`config.mk`:
```
export PLATFORM = ihp-sg13g2
export DESIGN_NAME = e_reduce_acc
export DESIGN_NICKNAME = d
export VERILOG_FILES = /design/src/rtl/e_reduce_acc.sv
export SDC_FILE = /design/constraint.sdc
export NUM_CORES = 1
export LEC_CHECK = 0
export ABC_AREA = 1
export BUFFER_PORTS_ARGS = -buffer_cell sg13g2_buf_2
export CORE_UTILIZATION = 23
export DETAILED_ROUTE_END_ITERATION = 6
export GPL_ROUTABILITY_DRIVEN = 0
export GPL_TIMING_DRIVEN = 0
export MAX_ROUTING_LAYER = Metal4
export PLACE_DENSITY = 0.47
export SYNTH_ARGS = -nofsm -noshare
export SYNTH_HDL_FRONTEND = slang
export SYNTH_SLANG_ARGS = --single-unit
```
`constraint.sdc`:
```
create_clock -name clk -period 1.2 [get_ports clk]
set_input_delay 0.06 -clock clk [delete_from_list [all_inputs] [get_ports clk]]
set_output_delay 0.06 -clock clk [all_outputs]
set_load 0.05 [all_outputs]
```
`src/rtl/e_reduce_acc.sv`:
```
// e_reduce_acc
//    Collects a frame of N words of B bits and reduces them column-wise
//    with a bitwise operator chosen at the start of the frame. The column
//    result is then reduced to a single bit. The result is held until the
//    consumer accepts it.
//
// Ports
//    clk        single clock, rising edge
//    rst_n      asynchronous active-low reset
//    clr        synchronous frame abort (wins over in_valid / out_ready)
//    mode       operator: 0=AND, 1=OR, 2=XOR, 3=XNOR (sampled on the first word)
//    in_valid   in_word is valid
//    in_ready   block accepts a word this cycle (low only while holding a result)
//    in_word    data word, B bits
//    out_valid  frame result available
//    out_ready  consumer takes the result
//    col_out    column-wise reduction of the frame (0 when out_valid=0)
//    red_out    full reduction of col_out under the frame mode (0 when out_valid=0)
//    busy       high whenever a frame is in progress or a result is held
module e_reduce_acc #(
   parameter int B = 5,
   parameter int N = 3
) (
   input  logic         clk,
   input  logic         rst_n,
   input  logic         clr,
   input  logic [1:0]   mode,
   input  logic         in_valid,
   output logic         in_ready,
   input  logic [B-1:0] in_word,
   output logic         out_valid,
   input  logic         out_ready,
   output logic [B-1:0] col_out,
   output logic         red_out,
   output logic         busy
);

   localparam int CW = $clog2(N + 1);
   localparam logic [CW-1:0] N_CNT = CW'(N);
   localparam logic [CW-1:0] ONE_CNT = CW'(1);

   typedef enum logic [1:0] {
      IDLE = 2'd0,
      ACC  = 2'd1,
      HOLD = 2'd2
   } state_t;

   state_t         state_r, nxt_state_s;
   logic [B-1:0]   acc_r, nxt_acc_s;
   logic [CW-1:0]  cnt_r, nxt_cnt_s;
   logic [1:0]     mode_r, nxt_mode_s;

   logic           in_ready_r, out_valid_r, red_out_r, busy_r;
   logic [B-1:0]   col_out_r;

   // Column operator; XNOR frames accumulate with XOR, the inversion only
   // applies to the final single-bit reduction.
   function automatic logic [B-1:0] combine(input logic [B-1:0] a,
                                            input logic [B-1:0] b,
                                            input logic [1:0]   m);
      logic [B-1:0] r;
      case (m)
         2'd0:    r = a & b;
         2'd1:    r = a | b;
         default: r = a ^ b;
      endcase
      return r;
   endfunction

   // Single-bit reduction of the accumulated column word.
   function automatic logic reduce_bits(input logic [B-1:0] v,
                                        input logic [1:0]   m);
      logic r;
      case (m)
         2'd0:    r = &v;
         2'd1:    r = |v;
         2'd2:    r = ^v;
         default: r = ~^v;
      endcase
      return r;
   endfunction

   // Next-state and next-datapath computation.
   always_comb begin
      nxt_state_s = state_r;
      nxt_acc_s   = acc_r;
      nxt_cnt_s   = cnt_r;
      nxt_mode_s  = mode_r;
      if (clr) begin
         nxt_state_s = IDLE;
         nxt_acc_s   = '0;
         nxt_cnt_s   = '0;
      end else begin
         case (state_r)
            IDLE: begin
               if (in_valid) begin
                  nxt_mode_s  = mode;
                  nxt_acc_s   = in_word;
                  nxt_cnt_s   = ONE_CNT;
                  nxt_state_s = (N_CNT == ONE_CNT) ? HOLD : ACC;
               end else begin
                  nxt_state_s = IDLE;
               end
            end
            ACC: begin
               if (in_valid) begin
                  nxt_acc_s   = combine(acc_r, in_word, mode_r);
                  nxt_cnt_s   = cnt_r + ONE_CNT;
                  nxt_state_s = ((cnt_r + ONE_CNT) == N_CNT) ? HOLD : ACC;
               end else begin
                  nxt_state_s = ACC;
               end
            end
            HOLD: begin
               // in_valid is ignored here; only the consumer can release.
               if (out_ready) begin
                  nxt_state_s = IDLE;
                  nxt_acc_s   = '0;
                  nxt_cnt_s   = '0;
               end else begin
                  nxt_state_s = HOLD;
               end
            end
            default: begin
               nxt_state_s = IDLE;
               nxt_acc_s   = '0;
               nxt_cnt_s   = '0;
            end
         endcase
      end
   end

   // State, datapath and outputs; outputs are registered from the next state
   // so they line up with the state they describe.
   always_ff @(posedge clk or negedge rst_n) begin
      if (!rst_n) begin
         state_r     <= IDLE;
         acc_r       <= '0;
         cnt_r       <= '0;
         mode_r      <= 2'd0;
         in_ready_r  <= 1'b1;
         out_valid_r <= 1'b0;
         col_out_r   <= '0;
         red_out_r   <= 1'b0;
         busy_r      <= 1'b0;
      end else begin
         state_r     <= nxt_state_s;
         acc_r       <= nxt_acc_s;
         cnt_r       <= nxt_cnt_s;
         mode_r      <= nxt_mode_s;
         in_ready_r  <= (nxt_state_s != HOLD);
         out_valid_r <= (nxt_state_s == HOLD);
         col_out_r   <= (nxt_state_s == HOLD) ? nxt_acc_s : '0;
         red_out_r   <= (nxt_state_s == HOLD) ? reduce_bits(nxt_acc_s, nxt_mode_s) : 1'b0;
         busy_r      <= (nxt_state_s != IDLE);
      end
   end

   assign in_ready  = in_ready_r;
   assign out_valid = out_valid_r;
   assign col_out   = col_out_r;
   assign red_out   = red_out_r;
   assign busy      = busy_r;

endmodule
```
# After elaboration in Yosys (flattened, before gate mapping)
# Index checks and enable logic that the tools add are counted.
[totals]
reg_bits = 20
in_bits = 12
out_inout_bits = 9
wordCells = 56
[classes]
n_addsub = 1
n_eq_ne = 11
muxes = 23
n_bitwise = 3
n_reduce_logical = 9
[op_table]
columns = ["op", "count"]
rows = [
  ["5-bit two-way mux", 5],
  ["2-bit two-way mux", 11],
  ["5-bit case mux with 3 select lines", 1],
  ["2-bit case mux with 3 select lines", 2],
  ["5-bit case mux with 2 select lines", 1],
  ["3-bit inequality test, second input constant", 3],
  ["2-bit == test, second input constant", 4],
  ["2-bit by 1-bit == test with 1-bit output, second input constant", 3],
  ["2-bit zero test", 3],
  ["5-bit bitwise AND", 1],
  ["5-bit bitwise OR", 1],
  ["5-bit AND reduction", 1],
  ["5-bit OR reduction", 1],
  ["5-bit XNOR reduction", 1],
  ["5-bit XOR reduction", 1],
  ["5-bit bitwise XOR", 1],
  ["1-bit case mux with 3 select lines", 1],
  ["3-bit AND reduction", 1],
  ["2-bit by 1-bit adder with 2-bit output, second input constant", 1],
  ["1-bit two-way mux", 2],
  ["2-bit inequality test, second input constant", 1],
  ["2-bit nonzero test", 1],
]

# Depth between registers and ports, before layout
# Gate-level depths: netlist of run 1.
[depth]
ltp_word = 8
mapped_depth = 19
depth_no_buf = 19

# Least setup slack after synthesis of run 1
# OpenSTA, ideal clock, no wires.
[synth_path]
kind = "register -> register"
from = "register, netlist name out_valid"
to = "register red_out_r, in the netlist red_out"
setup_time_ns = 0.122
t_arrival_ns = 1.221
t_required_ns = 1.078
slack_ns = -0.143
path_stages_with_launch = 14
n_path_buf = 0
period_less_slack_ns = 1.343
path_cell_list = "dfrbpq_1 > nor2_2 > nand3_1 > nand2_1 > nand2_1 > nand2_2 > nand3_1 > nand2_2 > nand2_2 > nand3_1 > nand3_1 > nand2_1 > nand2_2 > a21oi_2"
[synth_rtl]
columns = ["element", "line_no", "rtl"]
rows = [
  ["end signal, assigned", "154", "red_out_r <= (nxt_state_s == HOLD) ? reduce_bits(nxt_acc_s, nxt_mode_s) : 1'b0;"],
  ["end, declared", "53", "logic in_ready_r, out_valid_r, red_out_r, busy_r;"],
]

# Final worst setup path of run 1
[layout_path]
from = "register state_r[0]"
to = "register red_out_r, in the netlist red_out"
[layout_between]
elab_chain_cells = 6
word_cells_on_any_way = 19
classes_between = "5 x eq/ne; 8 x mux; 6 x reduce/logical"
[layout_lines]
columns = ["element", "line_no", "rtl"]
rows = [
  ["start, declared", "48", "state_t state_r, nxt_state_s;"],
  ["start signal, assigned", "147", "state_r <= nxt_state_s;"],
  ["2-bit == test, or another cell as far along", "94", "case (state_r)"],
  ["5-bit case mux with 3 select lines or 2-bit two-way mux (tied branches)", "94", ""],
  ["5-bit two-way mux or 2-bit two-way mux (tied branches)", "89", "if (clr) begin"],
  ["5-bit XNOR reduction, or another cell as far along", "78", "default: r = ~^v;"],
  ["1-bit case mux with 3 select lines", "74", "case (m)"],
  ["1-bit two-way mux *", "154", ""],
]
# Every way passes the cells marked *; elsewhere a longest branch is shown, timed or not.
# A chain may end at the register's enable or synchronous reset.

==> results.txt, run 1 <==
- Result of the run: complete, but fails checks
- The final reports fail on setup timing.
- In this run switching power makes up 23.3% of total power.
- For the final database, setup skew stands at 0.00706 ns.
- Power Density: 586 mW/mm^2
- Maximum level of the CTS H-tree: 2
- Sequential fraction of the synthesis area: 43.4%
- Synthesis inferred 19 register bits.
- Worst-case setup margin in the final layout: -0.191 ns
- Routed WL per cell: 20.4 um
- Setup-violating endpoint count in the final report: 2
- Of the total power, the clock network draws 20.8%.
- The worst hold path was traced through 2 stages.
- Summing all multi-input logic gate instances after layout gives 0.00106 sq mm.
* Distinct cell type count of the synthesized netlist: 19
- The highest metal layer carrying signal wires in the routed design is Metal4.
* Worst IR Drop VDD: 4.25 mV
- Total number of vias: 1134
- Buffers placed on the I/O ports in this run total 20.
* Kind of end point of the critical path: flop
- Average vias per placed instance: 5.15
- In the global route stage, overall resource usage came out at 5.13%.
- TritonCTS clock tree: built
* Synthesis Warnings: 1
- Tap Count: 0
- Total die area: 0.0173 sq mm
- Net Count, Synth: 174
- Worst hold endpoint: in_ready
* Number of fill cells in the layout: 657
- Relative slew slack: 90.1%
* Critical path class: reg -> reg
* Total chip power: 1.58 mW
- Cells fill 29.6% of the core in the end.
- The later pin in the worst-skew pair is clocked with a latency of 0.19 ns.
- Per report_power, the sequential group accounts for 58.6% of the total.
* Register-to-register setup slack: -0.19 ns
* Transition time at the pin with the least slew margin: 0.249 ns
- The startpoint identified for the worst register-to-register timing path is state_r[0].
- Number of nets in the layout: 231
- Compared with the post-synthesis result, the final layout area differs by 25.4%.
- Clock sink count: 19
* Post-DP HPWL: 3310 um
* Worst hold path class: in -> reg
* Synthesized area divided by synthesized cell count: 13.2 sq um
- The initial antenna violation count is 0.
- GRT overflow: 0
* Total length of routed wires: 4480 um
- Static power due to leakage: 404 nW
* Clock transition time at the flip-flop clock pins of the worst setup and hold paths: 0.04 ns
* Setup repair after global routing missed its margin: true
* Req. time, crit path: 1.27 ns
- Sw power: 0.368 mW
- After the first detailed-routing iteration, the DRC count stood at 55.
- Antenna viol nets, final: 0
* Die boundary width: 132 um
- Diode insertion count for antenna repair: 0
- In the routed design, unresolved DRC markers number 0.
* Post-layout instance area: 0.00269 sq mm
- Placed instance area: 0.00236 sq mm
* Number of top-level pins: 21
* Post-route clock period utilization: 116%
- Setup crit start kind: flop
- Number of cells produced by synthesis: 162
* Final slew viol count: 0
- Endpoint of the worst register-to-register path: red_out
- Number of cells on the worst reg-to-reg path: 15
* Site row count: 25
- Drt first pass iters: 5
* Final Hold Slack: 0.0417 ns
- Entering global routing, the biggest net connects 9 pins.
* Buffers from clock root to sink, at most: 2
- Vias in the first global route: 1165
- Clock Root Buffer: buf_4
- Derived from the worst setup path, the maximum achievable clock frequency is 0.719 GHz.
- In this run the cell area of the synthesized design comes to 0.00214 sq mm.
- For the finished layout, the period the worst path requires is 1.39 ns.
- In the detailed route, the total length drawn on Metal4 is 54 um.
- Internal: 1.21 mW
- Per report_power, the combinational group accounts for 20.6% of the total.
* Metal3 routed WL: 1950 um
- Effective utilization at floorplan: 23.6%
- For this block, wires on Metal2 add up to 2480 um.
* Max-Cap Viols: 0
* Number of buffers created by CTS: 5
- In this run the standard cell core region covers 0.00907 sq mm.
- Wire length of the first global-routing pass: 7030 um
* Storage element area: 936 sq um
- The number of max-fanout violations in the final report was 0.
- The startpoint identified for the worst hold timing path is clr.
* Height of the chip: 132 um
- Final Hold Violating Endpoints: 0
- In this run the worst path has a maximum fanout of 5.
* Layout cell share with drive strength beyond 1: 37.3%
* Critical path arrival: 1.46 ns
[layout make-up]
class	instances	area share (%)
buffer	1	0.337
timing repair buffer	50	14.9
inverter	30	7.02
sequential	19	34.8
clock buffer	7	3.24
clock inverter	1	0.202
multi-input combinational	112	39.5
[kinds of logic after synthesis]
logic type,after synthesis,share of synthesized area [%]
and+or+nand+nor,95,39.3
AOI/OAI and AO/OA,17,8.20
buffers and inverters,31,9.14
DFF,19,43.4
[routing by layer]
layer   vias up  GRT usage [%]
Metal2      494           9.43
Metal1      628              -
Metal5        -              -
Metal3       12           5.75
Metal4        0              0
[state kept, by name (all words and copies together), names as in the netlist]
| name | count |
|---|---|
| acc_r | 5 |
| busy | 1 |
| cnt_r | 2 |
| col_out | 5 |
| in_ready | 1 |
| mode_r | 2 |
| out_valid | 1 |
| red_out | 1 |
| state_r | 1 |
[worst max-delay path: stages, from the launching register on]
cell and delay, ns:
dfrbpq_2 0.22, inv_4 0.04, nor2_2 0.11, buf_1 0.10
nand3_1 0.09, nand2_2 0.05, nand2_2 0.05, nand2_2 0.07
nand3_1 0.13, nand2_2 0.07, nand2_2 0.06, nand3_1 0.06
nand3_1 0.08, nand2_1 0.05, nand2_2 0.05, a21oi_2 0.05
[how the worst max path moves through the flow]
stage / to / cells past startpoint / startpoint / slack, ns
3_5_place_dp: red_out / 12 / clr / -0.29
3_3_place_gp: red_out / 16 / mode_r[1] / -0.26
2_1_floorplan: red_out / 13 / out_valid / -0.05
6_report: red_out / 15 / state_r[0] / -0.19
4_1_cts: red_out / 16 / out_valid / -0.15
5_1_grt: red_out / 15 / state_r[0] / -0.32
[cells in the mapped netlist (all sizes together)]
| master | count | share of area (%) |
|---|---|---|
| buf | 1 | 0.42 |
| nand3 | 16 | 6.8 |
| a21o | 3 | 1.9 |
| nand2b | 4 | 1.7 |
| a21oi | 7 | 3.2 |
| a22oi | 1 | 0.51 |
| nand2 | 54 | 22 |
| inv | 30 | 8.7 |
| nor2b | 2 | 1.2 |
| o21ai | 6 | 2.5 |
| dfrbpq | 19 | 43 |
| nor2 | 17 | 6.4 |
| nor3 | 2 | 0.85 |
[layout by cell type, fill, tap and decap left out, types with 5 or more instances in the layout]
| cell type | n |
|---|---|
| nand2_1 | 23 |
| nand3_1 | 16 |
| nand2_2 | 31 |
| buf_4 | 5 |
| inv_2 | 5 |
| nor2_2 | 6 |
| o21ai_1 | 6 |
| nor2_1 | 11 |
| inv_1 | 23 |
| buf_2 | 22 |
| buf_1 | 31 |
| dfrbpq_1 | 16 |
[per-stage QoR]
stage / setup WS [ns] / setup TNS, ns / std cells
after floorplan: -0.0537 / -0.0537 / 162
after global placement: -0.257 / -0.257 / 182
after detailed placement: -0.295 / -0.295 / 186
after CTS: -0.152 / -0.258 / 215
after global routing: -0.324 / -0.562 / 220
final: -0.191 / -0.337 / 220
[power by group through the flow]
| stage | logic (mW) | registers (mW) | clock network [mW] |
|---|---|---|---|
| global placement | 0.271 | 0.935 | 0 |
| finish | 0.325 | 0.923 | 0.328 |
| detailed placement | 0.274 | 0.934 | 0 |
| CTS | 0.307 | 0.921 | 0.345 |
| global route | 0.362 | 0.925 | 0.367 |
| floorplan | 0.193 | 0.938 | 0 |
[timing repair]
action	4_1_cts	5_1_grt
resized for setup	5	9
pin swaps	12	11
endpoints found under the setup margin	1	5
hold endpoints to repair	0	0
setup buffers	21	5
hold buffers	0	0
gates cloned	0	0
Power figures use the tool's default switching activity.
==> run 2: changes to the inputs <==
PLACE_DENSITY = 0.46   (was 0.47)
clock period = 1.5 ns   (was 1.2 ns; I/O delays follow)
==> run 2 against run 1 <==
Net effect:
- combinational power fell by 26%
- critical path type unchanged
- die area is the same
- clock power shrank 26%
- the run now ends clean
==> results.txt, run 2 (synthesized netlist as in run 1, its figures left out) <==
- Most frequent standard cell in the layout excluding fill and tap cells: nand2_2
- Global routing consumed, over all layers together, 5.02% of the routing resources.
- CP dominant cell by count: nand2_2
- The worst hold path terminates at out_valid.
- Final Hold Slack: 0.0539 ns
- The number of cells on the worst reg-to-reg path is 17.
* Placed instance area: 0.00236 sq mm
- Once detail routing completed, the nets flagged for antenna violations numbered 0.
* Max-Cap Viols: 0
- The longest clock path from root to sink contains 2 buffers.
* Max Fanout on Critical Path: 6
* Post-DP HPWL: 3440 um
* Setup-violating endpoint count in the final report: 0
- The clock reaches the later pin of the worst-skew pair after 0.19 ns.
- Number of buffers created by CTS: 5
- Static power due to leakage: 407 nW
* Number of fill cells in the layout: 668
- Port-buffer cells: 20
- During tapcell insertion the tool placed 0 well taps.
* Total number of vias: 1044
- Total length of routed wires: 4370 um
- Measured on the finished design, the core utilization comes to 28.4%.
* Crit path cell chain: nor2_2 -> nor2b_2 -> buf_1 -> nand3_1 -> nand2_1 -> nand2_2 -> nand2_2 -> nand2_2 -> inv_2 -> nand2_2 -> nand2_2 -> nand2_2 -> nand3_1 -> nand3_1 -> nand2_1 -> nand2_2 -> a21oi_2
* Largest net degree at the start of global routing: 9
- Maximum level of the CTS H-tree: 2
- Number of max-fanout violations in the final report: 0
- The library cells used most frequently in the layout, excluding fill and tap cells, are nand2_2 (30), nand2_1 (24), inv_1 (23), buf_2 (21), buf_1 (19).
- HP Start: clr
* Wire length of the first global-routing pass: 6780 um
- 21 I/O pins were placed.
* Metal3 routed WL: 2010 um
- Critical path class: reg -> reg
* Worst hold path class: in -> reg
* Clock Root Buffer: buf_4
- Of the cells placed in the final design, the portion with a size suffix greater than 1 is 37.7%.
* Average vias per placed instance: 5.04
- Clock transition time at the flip-flop clock pins of the worst setup and hold paths: 0.04 ns
- After clock tree synthesis, the flow added hold-fix buffers numbering 0.
* Number of cells traversed by the worst hold path: 2
- Data arrives at the worst endpoint at 1.47 ns.
- The worst setup path is captured at a flop.
* Req. time, crit path: 1.56 ns
- Number of DRC violations after detailed-routing iteration 0: 23
- For this design, the sink count on the clock tree is 19.
- In this run the standard cell core region covers 0.00907 sq mm.
- Wire segments on Metal4 add up to 0 um in the final route.
- Height of the chip: 132 um
- Worst IR Drop VDD: 7.64 mV
- The die is 132 um wide.
- Final slew viol count: 0
- The die covers 0.0173 sq mm.
- Result of the run: finished, final reports clean
- The number of antenna diodes in the final layout is 0.
- Post-route clock period utilization: 93.9%
- DRC violation count after routing: 0
- Drt first pass iters: 3
- Clock skew on the completed layout was measured at 0.00681 ns.
* Site row count: 25
* Effective utilization at floorplan: 23.6%
* Number of antenna violations at the first check in global routing: 0
* Slowest stage delay, CP: 0.23 ns
- The worst register-to-register path ends at red_out.
* Post-layout instance area: 0.00258 sq mm
* Setup crit start kind: flop
- Register-to-register setup slack: 0.09 ns
* Relative slew slack: 90.2%
* Vias in the first global route: 1049
- Final period demand of the worst path: 1.41 ns
* Detailed-routing wirelength on Metal2: 2360 um
* Power Density: 475 mW/mm^2
- From synthesis to final layout, the design area changed by 20.2%.
- Summed over all layers, the global routing overflow is 0.
- At the pin with the least slew margin, the transition time is 0.247 ns.
- After the last flow step, the layout net total stands at 220.
* Slowest cell on the critical path: dfrbpq_2
* Final Hold Violating Endpoints: 0
- Peak clock frequency supported by timing: 0.710 GHz
- Startpoint of the lowest-slack register-to-register path: mode_r[1]
- TritonCTS built the clock tree.
- Routed WL per cell: 21.1 um
-- run 2: final cells by class --
class	count	area, sq um	share of cell area, %
Multi-Input combinational cell	112	1050	40.6
Sequential cell	19	936	36.3
Timing Repair Buffer	39	319	12.4
Inverter	30	189	7.32
Clock buffer	5	72.6	2.81
Buffer	1	9.07	0.352
Clock inverter	1	5.44	0.211
-- run 2: through the flow --
stage	power [mW]	TNS, ns	setup slack (ns)	cells
after floorplan	0.905	0	0.157	162
after global placement	0.965	0	0.0226	182
after detailed placement	0.969	-0.00411	-0.00411	186
after CTS	1.21	0	0.00228	192
after global routing	1.28	-0.0203	-0.0203	207
final	1.22	0	0.0914	207
-- run 2: layer usage --
| layer | track usage [%] | vias to the layer above | part of all wire, % |
|---|---|---|---|
| Metal5 | - | - | 0 |
| Metal4 | 0 | 0 | 0 |
| Metal3 | 5.98 | 0 | 46 |
| Metal2 | 8.75 | 440 | 54 |
| Metal1 | - | 604 | - |
-- run 2: worst max path at each step --
stage                     startpoint  endpoint  slack (ns)  cells after the start
after global routing       mode_r[1]   red_out       -0.02                     17
after floorplan            out_valid   red_out        0.16                     13
after CTS                  out_valid   red_out       0.002                     15
after detailed placement         clr   red_out      -0.004                     12
after global placement     out_valid   red_out        0.02                     15
final                      mode_r[1]   red_out        0.09                     17
-- run 2: worst max-delay path, delay by kind of cell, from the launching register on --
family,cells,cell delay (ns)
AOI/OAI and AO/OA,1,0.05
buffers and inverters,2,0.16
DFF,1,0.23
and+or+nand+nor,14,0.82
-- run 2: power by group --
group | switching (mW) | internal (mW)
clock network | 0.117 | 0.125
registers | 0.0171 | 0.725
logic | 0.147 | 0.0919
-- run 2: timing repair --
item / CTS / global route
setup endpoints to repair: 1 / 1
gates resized for setup: 0 / 12
pin swaps: 1 / 10
gates cloned: 0 / 0
setup buffers: 0 / 15
==> run 3: changes to the inputs <==
ABC_AREA = not set   (was 1)
==> run 3 against run 2 <==
Net effect:
- the flow now finishes with violations (setup timing)
- combinational power shrank 7%
- setup slack lost 0.16 ns
- global-route usage grew 0.84 points
- routed wire length grew 8.6%
- die area shrank 4.1%
- power shrank 0.57%
- clock skew grew 0.0025 ns
- maximum frequency shrank 10%
- utilization grew 2.5 points
- via count grew 6.1%
- synthesized cell count shrank 21%
- critical path type unchanged
==> results.txt, run 3 <==
- Number of max-fanout violations in the final report: 0
- In the layout the commonest cells are buf_1 (24), buf_2 (21), o21ai_1 (15), dfrbpq_1 (15), and2_1 (11).
- Total number of vias: 1108
- Worst clock skew on the final layout: 0.00935 ns
- Buffers placed on the I/O ports in this run total 19.
- Across the run, the number of max-cap violations was 0.
- Setup slack on the worst reg-to-reg path comes out at -0.07 ns.
- Req. time, crit path: 1.54 ns
* Cell type with the highest aggregate area in the netlist: dfrbpq_1
* Crit path cell chain: buf_8 -> nand2b_2 -> buf_8 -> nor3_2 -> o21ai_1 -> a221oi_1 -> buf_1 -> o21ai_1 -> nand3b_1 -> nand3b_1 -> a221oi_1
* Setup TNS: -0.0669 ns
- Number of buffers inserted for hold repair after clock tree synthesis: 0
- Startpoint of the worst setup timing path: out_valid
- The flow inserted 0 tap cells.
- In this run the power density over the cells is 463 mW/mm^2.
- Vias in the first global route: 1135
- For this run, the slowest stage of the critical path takes 0.21 ns.
* Buffers from clock root to sink, at most: 2
- Die boundary width: 129 um
* Clk Latency, worst-skew pair: 0.19 ns
- Global routing used 11.1% of the available Metal2 tracks.
- The worst hold path was traced through 2 stages.
- Final Core Density: 31.0%
- After synthesis, the cell types taking the most area are dfrbpq_1 (46%), o21ai_1 (6.7%), and2_1 (4.9%).
* Setup crit start kind: flop
* Sequential fraction of the synthesis area: 45.9%
- The die is 129 um tall.
* Endpoint of the worst register-to-register path: red_out
- Post-layout instance area: 0.00263 sq mm
- Static power due to leakage: 377 nW
- Global-route Metal4 utilization: 0.144%
- Post-synthesis to final-layout area growth: 29.7%
- Clock sink count: 19
- Effective utilization at floorplan: 23.9%
- Max Fanout on Critical Path: 6
- Wire length of the first global-routing pass: 7390 um
* Worst hold endpoint: acc_r[4]
- TritonCTS clock tree: built
- Final period demand of the worst path: 1.57 ns
- Relative slew slack: 88.6%
- Ranking of synthesized cells by instance count: dfrbpq_1 (19), o21ai_1 (15), and2_1 (11)
- Number of fill cells in the layout: 589
- The startpoint identified for the worst hold timing path is clr.
- Including well taps, the total number of placed cells is 155.
* GRT overflow: 0
* Peak clock frequency supported by timing: 0.638 GHz
- The global routing stage identified its most utilized layer as Metal2.
- In this run the core area contains 24 standard-cell rows.
- Final slew viol count: 0
- The netlist uses 28 different library cells.
- Entering global routing, the biggest net connects 9 pins.
* Critical path class: reg -> reg
- The count of cells in the finished layout, fillers not included, comes to 183.
- Synthesis Warnings: 1
* Post-route clock period utilization: 104%
- Total length of routed wires: 4750 um
* Layout cell share with drive strength beyond 1: 27.9%
- The core region is 0.00849 sq mm.
- Average vias per placed instance: 6.05
- At the pin with the least slew margin, the transition time is 0.285 ns.
- Number of top-level pins: 21
- Critical path arrival: 1.61 ns
- Clock transition time at the flip-flop clock pins of the worst setup and hold paths: 0.05 ns
- Number of storage elements in the synthesis netlist: 19
- Net Count, Synth: 140
* Antenna viol nets, final: 0
- Worst hold path class: in -> reg
- The initial antenna violation count came to 0.
- Leaving out fill and tap cells, the most frequent cell in the layout is buf_1.
- Routed WL per cell: 25.9 um
- Timing analysis after detailed placement gives a worst setup slack of -0.279 ns.
- Result of the run: complete, but fails checks
- DRC violation count after routing: 0
- Number of buffers created by CTS: 5
* Startpoint of the lowest-slack register-to-register path: out_valid
* Most common cell in the synthesized netlist: dfrbpq_1
* GRT Overall Usage: 5.86%
- Kind of end point of the critical path: flop
- GRT Metal3 Usage: 6.20%
- Synthesized area divided by synthesized cell count: 15.8 sq um
- In this run the cell area measured after placement is 0.00226 sq mm.
* Worst IR Drop VDD: 2.34 mV
- Setup violations remaining at the end of the flow were counted as 1.
* Setup repair after global routing missed its margin: true
- Drt first pass iters: 4
* Number of DRC violations after detailed-routing iteration 0: 93
* Number of cells on the worst reg-to-reg path: 11
- On the critical path, the stage with the largest delay is an instance of a221oi_1.
- For this run, the leading register cell type out of synthesis is dfrbpq_1.
- Post-DP HPWL: 3540 um
- Synthesis produced 128 cells.
* Cell area after technology mapping: 0.00203 sq mm
- Number of nets in the layout: 194
- The final reports fail on setup timing.
- Worst-case setup margin in the final layout: -0.0669 ns
- The final number of hold-violating endpoints is 0.
- Area share of the largest cell type after synthesis: 45.9%
* Maximum level of the CTS H-tree: 2
* Diode insertion count for antenna repair: 0
- Clock Root Buffer: buf_4
- The floorplan step defined a die boundary enclosing 0.0166 sq mm.
[run 3: critical path: cells and delay by family (launching register included)]
kind                   cells  cell delay, ns
AOI/OAI and AO/OA          4            0.55
and+or+nand+nor            4            0.39
buffers and inverters      3            0.29
DFF                        1            0.20
[run 3: cell type report]
class                           instances  area [sq um]  area share [%]
Inverter                                4          21.8           0.828
Clock inverter                          1          5.44           0.207
Buffer                                  4          56.2            2.14
Sequential cell                        19           938            35.7
Timing Repair Buffer                   47           468            17.8
Multi-Input combinational cell        101          1050            40.0
Clock buffer                            7          87.1            3.31
[run 3: cells by family after synthesis]
kind of cell | after synthesis | share of synthesized area [%]
AND/OR/NAND/NOR | 67 | 32.5
multiplexers | 2 | 1.79
buffers and inverters | 8 | 3.85
flip-flops | 19 | 45.9
AO/OA/AOI/OAI | 32 | 15.9
[run 3: power breakdown]
part / internal, mW / switching (mW) / total [mW]
sequential: 0.716 / 0.0156 / 0.731
combinational: 0.103 / 0.119 / 0.222
clock: 0.140 / 0.124 / 0.264
[run 3: repair_timing]
| item | CTS | global route |
|---|---|---|
| gates cloned | 0 | 0 |
| setup buffers | 20 | 0 |
| endpoints found under the setup margin | 1 | 1 |
| pin swaps | 17 | 5 |
| endpoints found under the hold margin | 0 | 0 |
| gates resized for setup | 20 | 2 |
[run 3: through the flow]
stage               hold WS, ns  power (mW)
detailed placement        0.254       0.918
global route             0.0521        1.28
CTS                      0.0489        1.22
floorplan                 0.172       0.857
global placement          0.296       0.908
finish                   0.0501        1.22
[run 3: per-layer routing]
| layer | wire length [um] | vias up |
|---|---|---|
| Metal1 | - | 583 |
| Metal4 | 119 | 0 |
| Metal5 | 0 | - |
| Metal3 | 2060 | 24 |
| Metal2 | 2570 | 501 |
[run 3: worst max-delay path by stage]
stage,to,slack [ns]
final,red_out,-0.07
after global routing,red_out,-0.18
after CTS,red_out,-0.05
after detailed placement,red_out,-0.28
after global placement,red_out,-0.05
after floorplan,red_out,0.09
